`config.mk`:
```
export PLATFORM = ihp-sg13g2
export DESIGN_NAME = cpu_trace_emitter
export DESIGN_NICKNAME = d
export VERILOG_FILES = /design/src/rtl/cpu_trace_emitter_pkg.sv /design/src/rtl/dec_digits.sv /design/src/rtl/cpu_trace_emitter.sv
export SDC_FILE = /design/constraint.sdc
export NUM_CORES = 1
export LEC_CHECK = 0
export ABC_AREA = 1
export BUFFER_PORTS_ARGS = -buffer_cell sg13g2_buf_4
export CORE_ASPECT_RATIO = 0.5
export CORE_UTILIZATION = 45
export CTS_CLUSTER_DIAMETER = 200
export DETAILED_ROUTE_END_ITERATION = 8
export PLACE_DENSITY = 0.76
export REMOVE_ABC_BUFFERS = 1
export SYNTH_ARGS = -nofsm -noshare
export SYNTH_HDL_FRONTEND = slang
export SYNTH_SLANG_ARGS = --single-unit
```
`constraint.sdc`:
```
create_clock -name clk -period 10.4 [get_ports clk]
set_input_delay 1.04 -clock clk [delete_from_list [all_inputs] [get_ports clk]]
set_output_delay 1.04 -clock clk [all_outputs]
set_load 0.005 [all_outputs]
```
`src/rtl/cpu_trace_emitter_pkg.sv`:
```
// Shared types and constants for the trace emitter: state encoding,
// ASCII punctuation, and the nibble-to-hex-character helper.
package cpu_trace_emitter_pkg;

   typedef enum logic [3:0] {
      ST_IDLE,
      ST_CARET,
      ST_TIME,
      ST_AT,
      ST_PC,
      ST_COLON_SP,
      ST_MARK,
      ST_GRF,
      ST_ADDR,
      ST_ARROW,
      ST_DATA,
      ST_HASH
   } state_t;

   localparam logic [7:0] CH_CARET  = 8'h5e;
   localparam logic [7:0] CH_AT     = 8'h40;
   localparam logic [7:0] CH_COLON  = 8'h3a;
   localparam logic [7:0] CH_SPACE  = 8'h20;
   localparam logic [7:0] CH_DOLLAR = 8'h24;
   localparam logic [7:0] CH_STAR   = 8'h2a;
   localparam logic [7:0] CH_LT     = 8'h3c;
   localparam logic [7:0] CH_EQ     = 8'h3d;
   localparam logic [7:0] CH_HASH   = 8'h23;
   localparam logic [7:0] CH_ZERO   = 8'h30;

   // Decimal fields never exceed 9999, so 14 bits always suffice.
   localparam int unsigned DEC_W    = 14;
   localparam logic [31:0] TIME_MAX = 32'd9999;

   function automatic logic [7:0] hex_ascii(input logic [3:0] nib);
      // 'a' - 10 = 8'h57
      return (nib < 4'd10) ? (CH_ZERO + {4'h0, nib}) : (8'h57 + {4'h0, nib});
   endfunction

endpackage

```
`src/rtl/dec_digits.sv`:
```
// Combinational binary-to-BCD for values up to 9999: four digits
// (least significant in bcd[3:0]) plus the count of printed digits.
module dec_digits
   import cpu_trace_emitter_pkg::*;
(
   input  logic [DEC_W-1:0] value,
   output logic [15:0]      bcd,
   output logic [2:0]       ndig
);

   always_comb begin
      bcd[3:0]   = 4'(value % DEC_W'(10));
      bcd[7:4]   = 4'((value / DEC_W'(10)) % DEC_W'(10));
      bcd[11:8]  = 4'((value / DEC_W'(100)) % DEC_W'(10));
      bcd[15:12] = 4'((value / DEC_W'(1000)) % DEC_W'(10));
      if (value >= DEC_W'(1000))
         ndig = 3'd4;
      else if (value >= DEC_W'(100))
         ndig = 3'd3;
      else if (value >= DEC_W'(10))
         ndig = 3'd2;
      else
         ndig = 3'd1;
   end

endmodule

```
`src/rtl/cpu_trace_emitter.sv`:
```
// Serialises one CPU write-trace record per accept into an ASCII
// character stream with valid/ready handshake on both sides.
//
// state       | meaning
// ST_IDLE     | no record held, in_ready=1
// ST_CARET    | presenting '^'
// ST_TIME     | presenting time digit cnt (MS digit first)
// ST_AT       | presenting '@'
// ST_PC       | presenting PC nibble cnt
// ST_COLON_SP | presenting ':' (cnt=1) then ' ' (cnt=0)
// ST_MARK     | presenting '$' or '*'
// ST_GRF      | presenting register digit cnt
// ST_ADDR     | presenting address nibble cnt
// ST_ARROW    | presenting " <= " (cnt 3..0)
// ST_DATA     | presenting data nibble cnt
// ST_HASH     | presenting '#'
module cpu_trace_emitter
   import cpu_trace_emitter_pkg::*;
#(
   parameter int TIME_W = 14
) (
   input  logic              clk,
   input  logic              reset,
   input  logic              in_valid,
   output logic              in_ready,
   input  logic              in_type,
   input  logic [TIME_W-1:0] in_time,
   input  logic [31:0]       in_pc,
   input  logic [4:0]        in_grf,
   input  logic [31:0]       in_addr,
   input  logic [31:0]       in_data,
   output logic [7:0]        char,
   output logic              char_valid,
   input  logic              char_ready
);

   state_t            state, nxt_state;
   logic [2:0]        cnt, nxt_cnt;
   logic [7:0]        nxt_char;

   logic              type_q;
   logic [31:0]       pc_q, addr_q, data_q;
   logic [15:0]       t_bcd_q, g_bcd_q;
   logic [2:0]        t_n_q, g_n_q;

   logic [31:0]       time_ext;
   logic [DEC_W-1:0]  time_clamp, grf_ext;
   logic [15:0]       t_bcd, g_bcd;
   logic [2:0]        t_n, g_n;

   assign time_ext   = 32'(in_time);
   assign time_clamp = (time_ext > TIME_MAX) ? DEC_W'(TIME_MAX) : time_ext[DEC_W-1:0];
   assign grf_ext    = DEC_W'(in_grf);

   dec_digits u_dec_time (.value(time_clamp), .bcd(t_bcd), .ndig(t_n));
   dec_digits u_dec_grf  (.value(grf_ext),    .bcd(g_bcd), .ndig(g_n));

   assign in_ready = (state == ST_IDLE);

   // cnt is a down-counter over the characters of multi-character fields.
   always_comb begin
      nxt_state = state;
      nxt_cnt   = cnt;
      case (state)
         ST_CARET: begin
            nxt_state = ST_TIME;
            nxt_cnt   = t_n_q - 3'd1;
         end
         ST_TIME:
            if (cnt == 3'd0) nxt_state = ST_AT;
            else             nxt_cnt   = cnt - 3'd1;
         ST_AT: begin
            nxt_state = ST_PC;
            nxt_cnt   = 3'd7;
         end
         ST_PC:
            if (cnt == 3'd0) begin
               nxt_state = ST_COLON_SP;
               nxt_cnt   = 3'd1;
            end else nxt_cnt = cnt - 3'd1;
         ST_COLON_SP:
            if (cnt == 3'd0) nxt_state = ST_MARK;
            else             nxt_cnt   = cnt - 3'd1;
         ST_MARK:
            if (type_q) begin
               nxt_state = ST_ADDR;
               nxt_cnt   = 3'd7;
            end else begin
               nxt_state = ST_GRF;
               nxt_cnt   = g_n_q - 3'd1;
            end
         ST_GRF, ST_ADDR:
            if (cnt == 3'd0) begin
               nxt_state = ST_ARROW;
               nxt_cnt   = 3'd3;
            end else nxt_cnt = cnt - 3'd1;
         ST_ARROW:
            if (cnt == 3'd0) begin
               nxt_state = ST_DATA;
               nxt_cnt   = 3'd7;
            end else nxt_cnt = cnt - 3'd1;
         ST_DATA:
            if (cnt == 3'd0) nxt_state = ST_HASH;
            else             nxt_cnt   = cnt - 3'd1;
         ST_HASH: begin
            nxt_state = ST_IDLE;
            nxt_cnt   = 3'd0;
         end
         default: begin
            nxt_state = ST_IDLE;
            nxt_cnt   = 3'd0;
         end
      endcase
   end

   always_comb begin
      nxt_char = 8'h00;
      case (nxt_state)
         ST_CARET:    nxt_char = CH_CARET;
         ST_TIME:     nxt_char = CH_ZERO + {4'h0, t_bcd_q[{nxt_cnt[1:0], 2'b00} +: 4]};
         ST_AT:       nxt_char = CH_AT;
         ST_PC:       nxt_char = hex_ascii(pc_q[{nxt_cnt, 2'b00} +: 4]);
         ST_COLON_SP: nxt_char = nxt_cnt[0] ? CH_COLON : CH_SPACE;
         ST_MARK:     nxt_char = type_q ? CH_STAR : CH_DOLLAR;
         ST_GRF:      nxt_char = CH_ZERO + {4'h0, g_bcd_q[{nxt_cnt[1:0], 2'b00} +: 4]};
         ST_ADDR:     nxt_char = hex_ascii(addr_q[{nxt_cnt, 2'b00} +: 4]);
         ST_ARROW:
            case (nxt_cnt)
               3'd2:    nxt_char = CH_LT;
               3'd1:    nxt_char = CH_EQ;
               default: nxt_char = CH_SPACE;
            endcase
         ST_DATA:     nxt_char = hex_ascii(data_q[{nxt_cnt, 2'b00} +: 4]);
         ST_HASH:     nxt_char = CH_HASH;
         default:     nxt_char = 8'h00;
      endcase
   end

   always_ff @(posedge clk or negedge reset) begin
      if (!reset) begin
         state      <= ST_IDLE;
         cnt        <= 3'd0;
         char       <= 8'h00;
         char_valid <= 1'b0;
         type_q     <= 1'b0;
         pc_q       <= 32'h0;
         addr_q     <= 32'h0;
         data_q     <= 32'h0;
         t_bcd_q    <= 16'h0;
         g_bcd_q    <= 16'h0;
         t_n_q      <= 3'd0;
         g_n_q      <= 3'd0;
      end else if (state == ST_IDLE) begin
         if (in_valid) begin
            type_q     <= in_type;
            pc_q       <= in_pc;
            addr_q     <= in_addr;
            data_q     <= in_data;
            t_bcd_q    <= t_bcd;
            g_bcd_q    <= g_bcd;
            t_n_q      <= t_n;
            g_n_q      <= g_n;
            state      <= ST_CARET;
            cnt        <= 3'd0;
            char       <= CH_CARET;
            char_valid <= 1'b1;
         end
      end else if (char_valid && char_ready) begin
         state      <= nxt_state;
         cnt        <= nxt_cnt;
         char       <= nxt_char;
         char_valid <= (nxt_state != ST_IDLE);
      end
   end

endmodule
```
[Word level (Yosys, flattened, before mapping)]
Index checks and enable logic that the tools add are counted.
Word-level totals
  bits in registers: 151
  input port bits: 120
  output and inout port bits: 10
  logic and storage cells: 125
Operators by class
  shifts and indexed selects: 5
  order comparisons: 10
  add/subtract/negate cells: 11
  equality and inequality tests: 24
  reductions and logical operators: 9
  muxes and demuxes: 40
  divide/modulo/power cells: 14
Operators with widths (count)
  14-bit by 4-bit modulo with 14-bit output, second input constant: 7
  32-bit by 6-bit variable part select with 4-bit output: 3
  8-bit one-hot mux with 11 select lines: 1
  8-bit 2-to-1 mux: 6
  4-bit 2-to-1 mux: 11
  3-bit 2-to-1 mux: 12
  4-bit one-hot mux with 9 select lines: 1
  6-bit by 4-bit adder with 7-bit output, first input constant: 5
  4-bit by 3-bit equality test with 1-bit output, second input constant: 8
  16-bit by 5-bit variable part select with 4-bit output: 2
  4-bit equality test, second input constant: 7
  7-bit by 4-bit adder with 8-bit output, first input constant: 3
  3-bit one-hot mux with 7 select lines: 1
  4-bit by 2-bit equality test with 1-bit output, second input constant: 4
  14-bit by 10-bit divider with 14-bit output, second input constant: 1
  14-bit by 4-bit divider with 14-bit output, second input constant: 1
  14-bit by 7-bit divider with 14-bit output, second input constant: 1
  5-bit by 10-bit divider with 14-bit output, second input constant: 1
  5-bit by 4-bit divider with 14-bit output, second input constant: 1
  5-bit by 7-bit divider with 14-bit output, second input constant: 1
  14-bit by 10-bit >= comparator with 1-bit output, second input constant: 1
  14-bit by 4-bit >= comparator with 1-bit output, second input constant: 1
  14-bit by 7-bit >= comparator with 1-bit output, second input constant: 1
  14-bit greater-than comparator, second input constant: 1
  other kinds (23): 32

[Depth between registers and ports, before layout]
Gate-level depths: netlist (run 1).
  word-level depth: 9
  gate-level depth with buffers: 49
  mapped depth without buffers: 48

[Cells and area by module]
Synthesis (run 1) repeated with hierarchy kept, for this count alone.
Second synthesis, totals
  cells, all modules: 1560
  area, all modules: 20513.3 µm²
Modules (own cells, without submodules)
  cpu_trace_emitter: times used 1, cells each 902, area each 14805.4 µm², sequential area each 7348.3 µm²
  dec_digits (u_dec_time): times used 1, cells each 337, area each 2883.0 µm², sequential area each 0.0 µm²
  dec_digits (u_dec_grf): times used 1, cells each 321, area each 2824.9 µm², sequential area each 0.0 µm²

[Worst setup path after synthesis (run 1)]
OpenSTA, ideal clock, no wires.
  kind: in2reg
  from: input port in_time[12]
  to: register t_bcd_q[6]
  arrival time: 3.960 ns
  data required time: 10.282 ns
  buffers on the path: 1
  stages on the path: 43
  slack: 6.321 ns
  setup time: 0.118 ns
  path through: buf_8 -> inv_8 -> nand2_2 -> inv_2 -> nand2_2 -> nand2_2 -> nand2_2 -> nor2_2 -> nand2_2 -> nand2_2 -> nand2_2 -> nor2_2 -> nand2_2 -> nand2_2 -> nand3_1 -> nand2b_1 -> nand2_2 -> nand2_2 -> [... 7 more ...] -> xnor2_1 -> nand2_2 -> nand3_1 -> nand2_2 -> nand2_1 -> xor2_1 -> nor2_2 -> nand2_2 -> nand2_2 -> nand2b_2 -> xnor2_1 -> nor2_1 -> nand2_2 -> nand2_2 -> nand3_1 -> nand2_1 -> nor2_1 -> nor2_2
Between the ends
  word-level cells in the longest chain between the ends: 4
Ends and longest elaborated chain
  start, declared: RTL line cpu_trace_emitter.sv:27  | input logic [TIME_W-1:0] in_time,
  14-bit greater-than comparator: RTL line cpu_trace_emitter.sv:52  | assign time_clamp = (time_ext > TIME_MAX) ? DEC_W'(TIME_MAX) : time_ext[DEC_W-1:0];
  14-bit 2-to-1 mux *: RTL line cpu_trace_emitter.sv:52
  14-bit by 4-bit divider with 14-bit output *: RTL line dec_digits.sv:13  | bcd[7:4] = 4'((value / DEC_W'(10)) % DEC_W'(10));
  14-bit by 4-bit modulo with 14-bit output *: RTL line dec_digits.sv:13
  end signal, assigned: RTL line cpu_trace_emitter.sv:159  | t_bcd_q <= t_bcd;
  end, declared: RTL line cpu_trace_emitter.sv:43  | logic [15:0] t_bcd_q, g_bcd_q;
Mark *: on every way between the ends. The rest lies on a longest branch, timed or not.
A chain may end at the register's enable or synchronous reset.

[Final worst setup path (run 1)]
  from: input port in_time[7]
  to: register t_bcd_q[6]
The elaborated chain is that of the path after synthesis.

==> results.yml, run 1 <==
drt:
  drtAntennaViolNets: 0
  drt_first_pass_iters: 5
  routed_wl_um: 34100
  vias: 8351
  avgViaCountPerCell: 6.12
  route.detailed.wl_per_inst_um: 25.0
  first_iter_violations: 505
  drc_errors: 0
clocking:
  cts_setup_buffers: 0
  cts_made_buffers: 49
  cts_root_buf: "buf_8"
  h-tree-depth: 5
  clk_path_buf_depth: 3
  path_clk_slew_ns: 0.02
  cts_tree: "done"
  ctsResizeCount: 0
  clk_latency_ns: 0.37
  clkSinkCount: 139
  cts.hold.buffers_added: 0
synth:
  ys_ff_latch: 139
  synth.top_cell.area_share_pct: 42.2
  ys.flop_type: "dfrbpq_1"
  synth_common_cells: "145 x nand2_1, 139 x dfrbpq_1, 122 x nor2_1, 120 x inv_1, 95 x a21oi_1"
  synth_top_cell_by_area: "dfrbpq_1"
  ys_warn_count: 1
  synth_area_mm2: 0.0161
  netlist_instances: 1147
  yosys-top-cells-area: "dfrbpq_1 42%, mux2_1 9.2%, nand2_1 6.5%"
  synth_cell_type_count: 35
  syn_area_per_cell_um2: 14.1
  synth_seq_area_share_pct: 42.2
  yosysMostFrequentCell: "nand2_1"
critical_path:
  crit_end: "t_bcd_q[6]"
  critPathLaunchType: "primary input"
  slowest_delay_ns: 0.22
  path_delay_family: "simple AND/OR/NAND/NOR gates"
  rr_endpoint: "char[0]"
  r2r_slack_ns: 7.23
  arrival_ns: 4.58
  worstRegToRegCells: 24
  path_depth: 43
  cp.required_ns: 10.65
  critPathLaunch: "in_time[7]"
  r2r_start: "state[1]"
  path_common_cell: "nand2_2"
  crit_type: "in2reg"
  slowest_stage: "xnor2_1"
  worst_setup_path_end_kind: "flop"
  critPathMaxFanout: 7
  critPathBufInv: 2
power_and_ir_drop:
  irDropWorstVdd_mv: 2.14
  leakage_uw: 1.12
  power.total_uw: 1630
  power_density_mw_per_mm2: 82.8
sta:
  fin_tns_setup_ns: 0
  max_freq_mhz: 231
  hold_viol: 0
  finalMaxSlewViolations: 0
  period_minus_slack_ns: 4.33
  maxSlewHeadroom_pct: 86.7
  fin_worst_skew_ns: 0.0158
  fin_crit_sh_pct: 41.7
  fanout_violations: 1
  tightestPinTransition_ns: 0.333
  setup_violations: 0
  rsz0062_at_grt: "no"
finish:
  fin_nets: 1476
  drive_above_1_share_pct: 17.9
  fill_cells: 1939
  areaGrowthSynthToFinish_pct: 22.1
  layout.cells.non_filler: 1365
  antenna_cells: 0
floorplan:
  initial_core_util_pct: 45.6
  fp.dieArea_mm2: 0.0511
  core_area_mm2: 0.0354
  fp-row-count: 35
  tapCellCount: 0
  die_h_um: 169
  dieWidth_um: 303
  pin_count: 130
outcome:
  status: "complete, but fails checks"
  violations: "fanout limit"
grt:
  track_usage_pct: 8.68
  grt_antenna_before_repair: 0
  grt_pass1_vias: 8403
  overflow: 0
  grt_max_degree: 17
  grt_pass1_wl_um: 53900
place:
  dp_hpwl_um: 27300
  dp.cells: 1305
  gp_congestion: 0.493
  port-buffer-count: 128
job:
  max-cap-violations: 0
hold_path:
  min_path_type: "reg2reg"
[sequential cells by signal, summed over array words and instances, names as in the netlist]
register / count
char: 7
g_bcd_q: 6
pc_q: 32
type_q: 1
data_q: 32
t_bcd_q: 16
addr_q: 32
state: 4
char_valid: 1
t_n_q: 3
g_n_q: 2
cnt: 3
[placed cells by master, fill, tap and decap left out, types with 2 or more instances in the layout]
cell	Yosys	layout
nand2_1	145	145
dfrbpq_1	139	139
inv_1	120	131
buf_4	1	128
nor2_1	122	122
a21oi_1	95	95
nand3_1	91	91
o21ai_1	86	86
mux2_1	82	82
buf_1	40	76
nand2b_1	52	52
nand2_2	38	38
buf_8	4	33
xnor2_1	20	20
nor3_1	17	17
buf_16	0	16
nor2_2	14	14
inv_2	10	10
a22oi_1	10	10
a21o_1	10	10
nor2b_1	8	8
and2_1	7	7
nand4_1	7	7
nor4_1	7	7
a221oi_1	6	6
nand3b_1	3	3
xor2_1	3	3
a21oi_2	2	2
[worst min-delay path, cell delays in order (launching register included)]
cell and delay (ns):
dfrbpq_1 0.16, inv_1 0.04, a21oi_1 0.05
[metrics by stage]
step           setup WS [ns]  hold slack, ns  instance area, um^2  util [%]
2_1_floorplan           5.24           0.268                15700         -
3_3_place_gp            6.01           0.283                18100      51.2
3_5_place_dp            5.74           0.285                18100      51.2
4_1_cts                 6.12           0.294                19700      55.7
5_1_grt                 5.71           0.311                19700      55.7
6_report                6.07           0.289                19700      55.7
[where the power goes]
group          total (uW)  switching, uW  internal [uW]
clock                 653            194            458
sequential            705              0            705
combinational         271            161            110
total                1630            355           1270
[per-layer routing]
metal | vias up | wire length [um] | part of all wire, % | GRT usage (%)
Metal5 | - | 33 | 0.097 | 0
Metal4 | 6 | 1310 | 3.8 | 0.334
Metal3 | 225 | 12900 | 38 | 11.9
Metal2 | 3798 | 19900 | 58 | 24.0
Metal1 | 4322 | - | - | -
[logic make-up (layout without fill, tap and decap cells)]
group,count (synthesis),after routing,share of synthesized area (%)
AO/OA/AOI/OAI,209,209,12.4
XOR/XNOR,23,23,2.07
buffers and inverters,178,396,7.21
flip-flops,139,139,42.2
multiplexers,82,82,9.23
other,1,1,0.0450
AND/OR/NAND/NOR,515,515,26.8
[area by class of cell]
cell class	instances	area [um^2]	area share, %
Tie cell	1	7.26	0.0369
Clock buffer	49	1500	7.64
Timing Repair Buffer	204	2410	12.2
Sequential cell	139	6810	34.6
Inverter	132	755	3.83
Clock inverter	11	59.9	0.304
Multi-Input combinational cell	829	8140	41.4
[how the worst min path moves through the flow]
stage	from	to	slack, ns	depth (start not counted)
floorplan	g_bcd_q[2]	g_bcd_q[2]	0.27	2
global placement	pc_q[26]	pc_q[26]	0.28	2
detailed placement	addr_q[26]	addr_q[26]	0.28	2
CTS	addr_q[26]	addr_q[26]	0.29	2
global route	t_bcd_q[1]	t_bcd_q[1]	0.31	2
finish	pc_q[19]	pc_q[19]	0.29	2
Power figures use the tool's default switching activity.
==> inputs of run 2 (changes only) <==
ABC_AREA = 0   (was 1)
PLACE_DENSITY = 0.78   (was 0.76)
clock period = 3.8 ns   (was 10.4 ns; I/O delays follow)
==> run 2 against run 1 <==
Synthesized cell count up 2.8%. Final cell count grew 1.2%. Largest cell class unchanged. Largest power group is now clock. Critical endpoint is now t_bcd_q[7]. The flow still finishes with violations (fanout limit). Flip-flop and latch count is the same.
==> results.yml, run 2 <==
critical_path:
  path_delay_family: "compound AO/OA/AOI/OAI gates"
  arrival_ns: 3.63
  crit_type: "in2reg"
  critPathLaunchType: "primary input"
  worst_setup_path_end_kind: "flop"
  r2r_start: "state[0]"
  critPathBufInv: 5
  r2r_slack_ns: 0.64
  slowest_stage: "o21ai_1"
  critPathMaxFanout: 8
  worstRegToRegCells: 14
  rr_endpoint: "char[0]"
  cp.required_ns: 3.96
  path_cells: "buf_4 > buf_1 > inv_2 > a22oi_1 > nand3_1 > a221oi_1 > buf_2 > mux2_2 > o21ai_1 > a22oi_1 > buf_1 > a21o_1 > a221oi_1 > nor4_1 > nor3_2 > nand3_1 > nand4_1 > nand4_1 > a21oi_2 > mux2_1 > o21ai_1"
  slowest_delay_ns: 0.23
synth:
  netlist_instances: 1179
  yosys.area_share.simple_pct: 20.6
  synth_comb_area_leader: "simple AND/OR/NAND/NOR gates"
  synth_cell_type_count: 39
  synth_common_cells: "149 x mux2_1, 139 x dfrbpq_1, 100 x o21ai_1, 90 x nand2_1, 84 x buf_1"
  synth_area_mm2: 0.0184
  ys_warn_count: 1
  synth.top_cell.area_share_pct: 37.0
  synth_xor_area_share_pct: 1.89
  synth_top_cell_by_area: "dfrbpq_1"
  synthMuxAreaShare_pct: 18.5
  yosys-top-cells-area: "dfrbpq_1 37%, mux2_1 15%, o21ai_1 4.9%"
  ys_ff_latch: 139
  syn_area_per_cell_um2: 15.6
  yosysMostFrequentCell: "mux2_1"
  synth_seq_area_share_pct: 37.0
  ys.flop_type: "dfrbpq_1"
  synth_compound_area_share_pct: 15.7
place:
  dp_hpwl_um: 32100
  dp.cells: 1319
  gp_congestion: 0.481
  port-buffer-count: 128
  post-place-ws_ns: 0.0737
finish:
  areaGrowthSynthToFinish_pct: 22.1
  fin_nets: 1492
  layout.cells.non_filler: 1381
  utilization_pct: 56.3
  final_cell_mix: "149 x mux2_1, 139 x dfrbpq_1, 128 x buf_4, 113 x buf_1, 100 x o21ai_1"
  antenna_cells: 0
  reg_top3: "addr_q: 32 flops, data_q: 32 flops, pc_q: 32 flops"
  layout_commonest_cell: "mux2_1"
  drive_above_1_share_pct: 14.3
sta:
  fanout_violations: 1
  timing.final.ws_setup_ns: 0.332
  maxSlewHeadroom_pct: 72.2
  rsz0062_at_grt: "no"
  fin_worst_skew_ns: 0.0199
  max_freq_mhz: 288
  hold_viol: 0
  period_minus_slack_ns: 3.47
  finalMaxSlewViolations: 0
  tightestPinTransition_ns: 0.696
  fin_crit_sh_pct: 91.3
  setup_violations: 0
  fin_tns_setup_ns: 0
floorplan:
  fp-row-count: 37
  core_area_mm2: 0.0399
  die_h_um: 178
  initial_core_util_pct: 46.1
  pin_count: 130
  dieWidth_um: 321
  fp.dieArea_mm2: 0.0572
  tapCellCount: 0
clocking:
  cts_made_buffers: 49
  path_clk_slew_ns: 0.02
  cts.hold.buffers_added: 0
  cts_tree: "done"
  clk_latency_ns: 0.29
  h-tree-depth: 5
  clkSinkCount: 139
  clk_path_buf_depth: 3
  cts_root_buf: "buf_16"
hold_path:
  min_path_cells: 3
  worstHoldEndpoint: "type_q"
  min_path_type: "in2reg"
  min_from: "in_type"
drt:
  drtAntennaViolNets: 0
  drc_errors: 0
  avgViaCountPerCell: 7.20
  routed_wl_um: 42100
  vias: 9943
  first_iter_violations: 799
  drt_first_pass_iters: 5
  route.detailed.wl_per_inst_um: 30.5
grt:
  overflow: 0
  grt_pass1_vias: 9747
  grt_antenna_before_repair: 0
  grt_max_degree: 17
  track_usage_pct: 9.60
  grt_pass1_wl_um: 66600
job:
  max-cap-violations: 0
outcome:
  violations: "fanout limit"
  status: "complete, but fails checks"
power_and_ir_drop:
  leakage_uw: 1.27
  irDropWorstVdd_mv: 3.13
  power_density_mw_per_mm2: 231
[run 2: cell count changes in the layout (fill, tap and decap cells not counted), sizes merged, moves of 44 or more]
cell and change:
buf +44, inv -93, mux2 +68, nand2 -90, nand3 -48, nor2 -56
[run 2: cells by family after synthesis]
| kind of cell | count (synthesis) |
|---|---|
| and+or+nand+nor | 424 |
| muxes | 168 |
| buffers and inverters | 145 |
| AOI/OAI and AO/OA | 278 |
| DFF | 139 |
| xor gates and xnor gates | 24 |
| other | 1 |
[run 2: worst max path at each step]
stage / start / endpoint / slack, ns / cells past startpoint
2_1_floorplan: state[1] / char[0] / -0.51 / 13
3_3_place_gp: in_time[13] / t_bcd_q[7] / 0.27 / 20
3_5_place_dp: in_time[13] / t_bcd_q[7] / 0.07 / 20
4_1_cts: in_time[13] / t_bcd_q[7] / 0.38 / 20
5_1_grt: in_time[11] / t_bcd_q[7] / 0.07 / 21
6_report: in_time[13] / t_bcd_q[7] / 0.33 / 21
[run 2: repair_timing]
action	in CTS	in global routing
setup endpoints to repair	0	1
setup buffers	0	2
resized for setup	0	0
[run 2: area by class of cell]
cell class	count	area (um^2)
clock inverters	11	59.9
fillers	2041	17400
multi-input cells	894	10400
tie cells	1	7.26
flip-flops and latches	139	6810
clock buffers	49	2220
inverters	39	214
repair buffers	248	2740
[run 2: worst reg2reg max path: stages, from the launching register on]
cell and delay, ns:
dfrbpq_1 0.24, buf_1 0.19, nor2_1 0.13, nand2_1 0.08, a21oi_1 0.09, a21o_1 0.12
a22oi_1 0.47, buf_1 0.42, mux4_1 0.33, and2_1 0.09, a221oi_1 0.20, a21oi_1 0.21
xnor2_1 0.15, a221oi_1 0.20, a22oi_1 0.10
[run 2: where the power goes]
part / switching, uW / internal [uW] / total, uW
sequential: 0 / 1970 / 1970
clock: 646 / 1870 / 2520
combinational: 414 / 301 / 715
total: 1060 / 4140 / 5200
[run 2: per-stage QoR]
step                area [um^2]  hold WS, ns  total power (uW)
floorplan                 17500        0.262              2440
global placement          20200        0.271              2660
global route              22500        0.188              5350
detailed placement        20200        0.279              2680
CTS                       22500        0.255              5200
finish                    22500        0.255              5200
[run 2: metal layers]
metal	vias up	GRT usage, %	share of wire (%)	routed length, um
Metal1	4776	-	-	-
Metal2	4716	26.6	55	23200
Metal3	444	13.0	39	16200
Metal4	7	0.360	6.3	2670
Metal5	-	0.0301	0.12	49
==> inputs of run 3 (changes only) <==
ABC_AREA = 1   (was 0)
PLACE_DENSITY = 0.79   (was 0.78)
==> run 3 against run 2 <==
The run still ends with fanout limit unresolved. Die area shrank 11%. Total power is 14% lower. Via count down 15%. Largest cell class unchanged. Largest power group is now registers. Non-clock buffer count shrank 24. Flip-flop and latch count unchanged. Wire length shrank 17%. Critical endpoint is now t_bcd_q[6]. Highest routed layer unchanged. Worst setup slack lost 0.0078 ns.
==> results.yml, run 3 (same netlist as run 1, synthesis figures left out) <==
outcome:
  status: "complete, but fails checks"
  violations: "fanout limit"
critical_path:
  crit_type: "in2reg"
  path_common_cell: "nand2_2"
  arrival_ns: 3.72
  cp.required_ns: 4.05
  critPathLaunchType: "primary input"
  critPathMaxFanout: 6
  slowest_stage: "nand3_1"
  slowest_delay_ns: 0.14
  worst_setup_path_end_kind: "flop"
finish:
  antenna_cells: 0
  design_area_mm2: 0.0198
  areaGrowthSynthToFinish_pct: 23.1
  reg_top3: "addr_q: 32 flops, data_q: 32 flops, pc_q: 32 flops"
  final_cell_mix: "141 x nand2_1, 139 x dfrbpq_1, 131 x inv_1, 128 x buf_4, 122 x nor2_1"
  layout_commonest_cell: "nand2_1"
  fill_cells: 1888
  drive_above_1_share_pct: 18.0
  fin_nets: 1496
  utilization_pct: 56.1
  layout.cells.non_filler: 1385
place:
  dpl-instance-area_mm2: 0.0182
  gp_congestion: 0.525
  dp_hpwl_um: 27700
  dp.cells: 1312
  port-buffer-count: 128
clocking:
  path_clk_slew_ns: 0.02
  clkSinkCount: 139
  clk_path_buf_depth: 3
  cts_tree: "done"
  cts_root_buf: "buf_8"
  h-tree-depth: 5
  cts.hold.buffers_added: 0
  cts_made_buffers: 49
  clk_latency_ns: 0.36
floorplan:
  fp-row-count: 35
  pin_count: 130
  die_h_um: 169
  core_area_mm2: 0.0354
  initial_core_util_pct: 45.6
  dieWidth_um: 303
  fp.dieArea_mm2: 0.0511
  tapCellCount: 0
power_and_ir_drop:
  irDropWorstVdd_mv: 3.86
  leakage_uw: 1.12
  power.total_uw: 4490
  power_density_mw_per_mm2: 226
drt:
  drc_errors: 0
  drt_first_pass_iters: 5
  route.detailed.wl_per_inst_um: 25.2
  wl_metal4_um: 1460
  first_iter_violations: 645
  wl_metal3_um: 13000
  drtAntennaViolNets: 0
  vias: 8483
  avgViaCountPerCell: 6.12
  routed_wl_um: 34900
  highest_layer: "Metal5"
  wl_metal2_um: 20400
job:
  max-cap-violations: 0
grt:
  grt_antenna_before_repair: 0
  grt_pass1_vias: 8493
  overflow: 0
  track_usage_pct: 8.83
  grt_pass1_wl_um: 55000
  grt_max_degree: 17
sta:
  rsz0062_at_grt: "yes"
  max_freq_mhz: 288
  tightestPinTransition_ns: 0.378
  period_minus_slack_ns: 3.48
  fin_worst_skew_ns: 0.00764
  fanout_violations: 1
  finalMaxSlewViolations: 0
  fin_crit_sh_pct: 91.5
  maxSlewHeadroom_pct: 84.9
  setup_violations: 0
  hold_viol: 0
hold_path:
  min_path_type: "in2reg"
==> run 3: changes by cell type in the layout (fill, tap and decap cells not counted), sizes merged, moves of 30 or more <==
| cell | previous run | this run |
|---|---|---|
| nand2 | 93 | 183 |
| a221oi | 39 | 6 |
| nand2b | 23 | 53 |
| and2 | 46 | 7 |
| mux2 | 150 | 82 |
| inv | 50 | 143 |
| nor2 | 80 | 136 |
| nand3 | 43 | 91 |
==> run 3: metal layers <==
metal	vias up	track usage [%]
Metal5	-	0
Metal3	291	12.0
Metal4	6	0.214
Metal1	4366	-
Metal2	3820	24.6
==> run 3: repair_timing <==
| action | CTS | global route |
|---|---|---|
| setup endpoints to repair | 0 | 8 |
| gates resized for setup | 0 | 4 |
| setup buffers | 0 | 13 |
==> run 3: area by class of cell <==
cell class,count,area [um^2],share of cell area [%]
Clock buffer,49,1500,7.58
Clock inverter,11,59.9,0.302
Inverter,132,755,3.80
Multi-Input combinational cell,829,8160,41.1
Sequential cell,139,6810,34.3
Tie cell,1,7.26,0.0366
Timing Repair Buffer,224,2550,12.9
==> run 3: worst max-delay path: cells and delay by family <==
family                 cells  cell delay [ns]
AND/OR/NAND/NOR           38             2.94
buffers and inverters      1             0.06
XOR/XNOR                   3             0.36
==> run 3: final timing paths <==
path / from / end / slack, ns / cells after the start
worst min register to register: t_bcd_q[7] / t_bcd_q[7] / 0.30 / 2
worst min-delay path: in_data[27] / data_q[27] / 0.20 / 3
min in group asynchronous: reset / data_q[31] / 0.23 / 1
max in group asynchronous: reset / data_q[22] / 2.62 / 5
worst max-delay path: in_time[7] / t_bcd_q[6] / 0.32 / 42
worst max register to register: state[1] / char[0] / 0.82 / 23
==> run 3: report_power, final <==
part | internal (uW) | total [uW] | switching (uW)
Clock | 1250 | 1790 | 536
Combinational | 317 | 772 | 454
Sequential | 1930 | 1930 | 0
==> run 3: metrics by stage <==
step                hold WS, ns  worst slack (ns)  TNS (ns)
floorplan                 0.268            -0.822    -15.56
global placement          0.282            0.0373         0
detailed placement        0.284            -0.102    -0.221
CTS                       0.176             0.264         0
global route              0.179           -0.0414   -0.0591
finish                    0.196             0.324         0
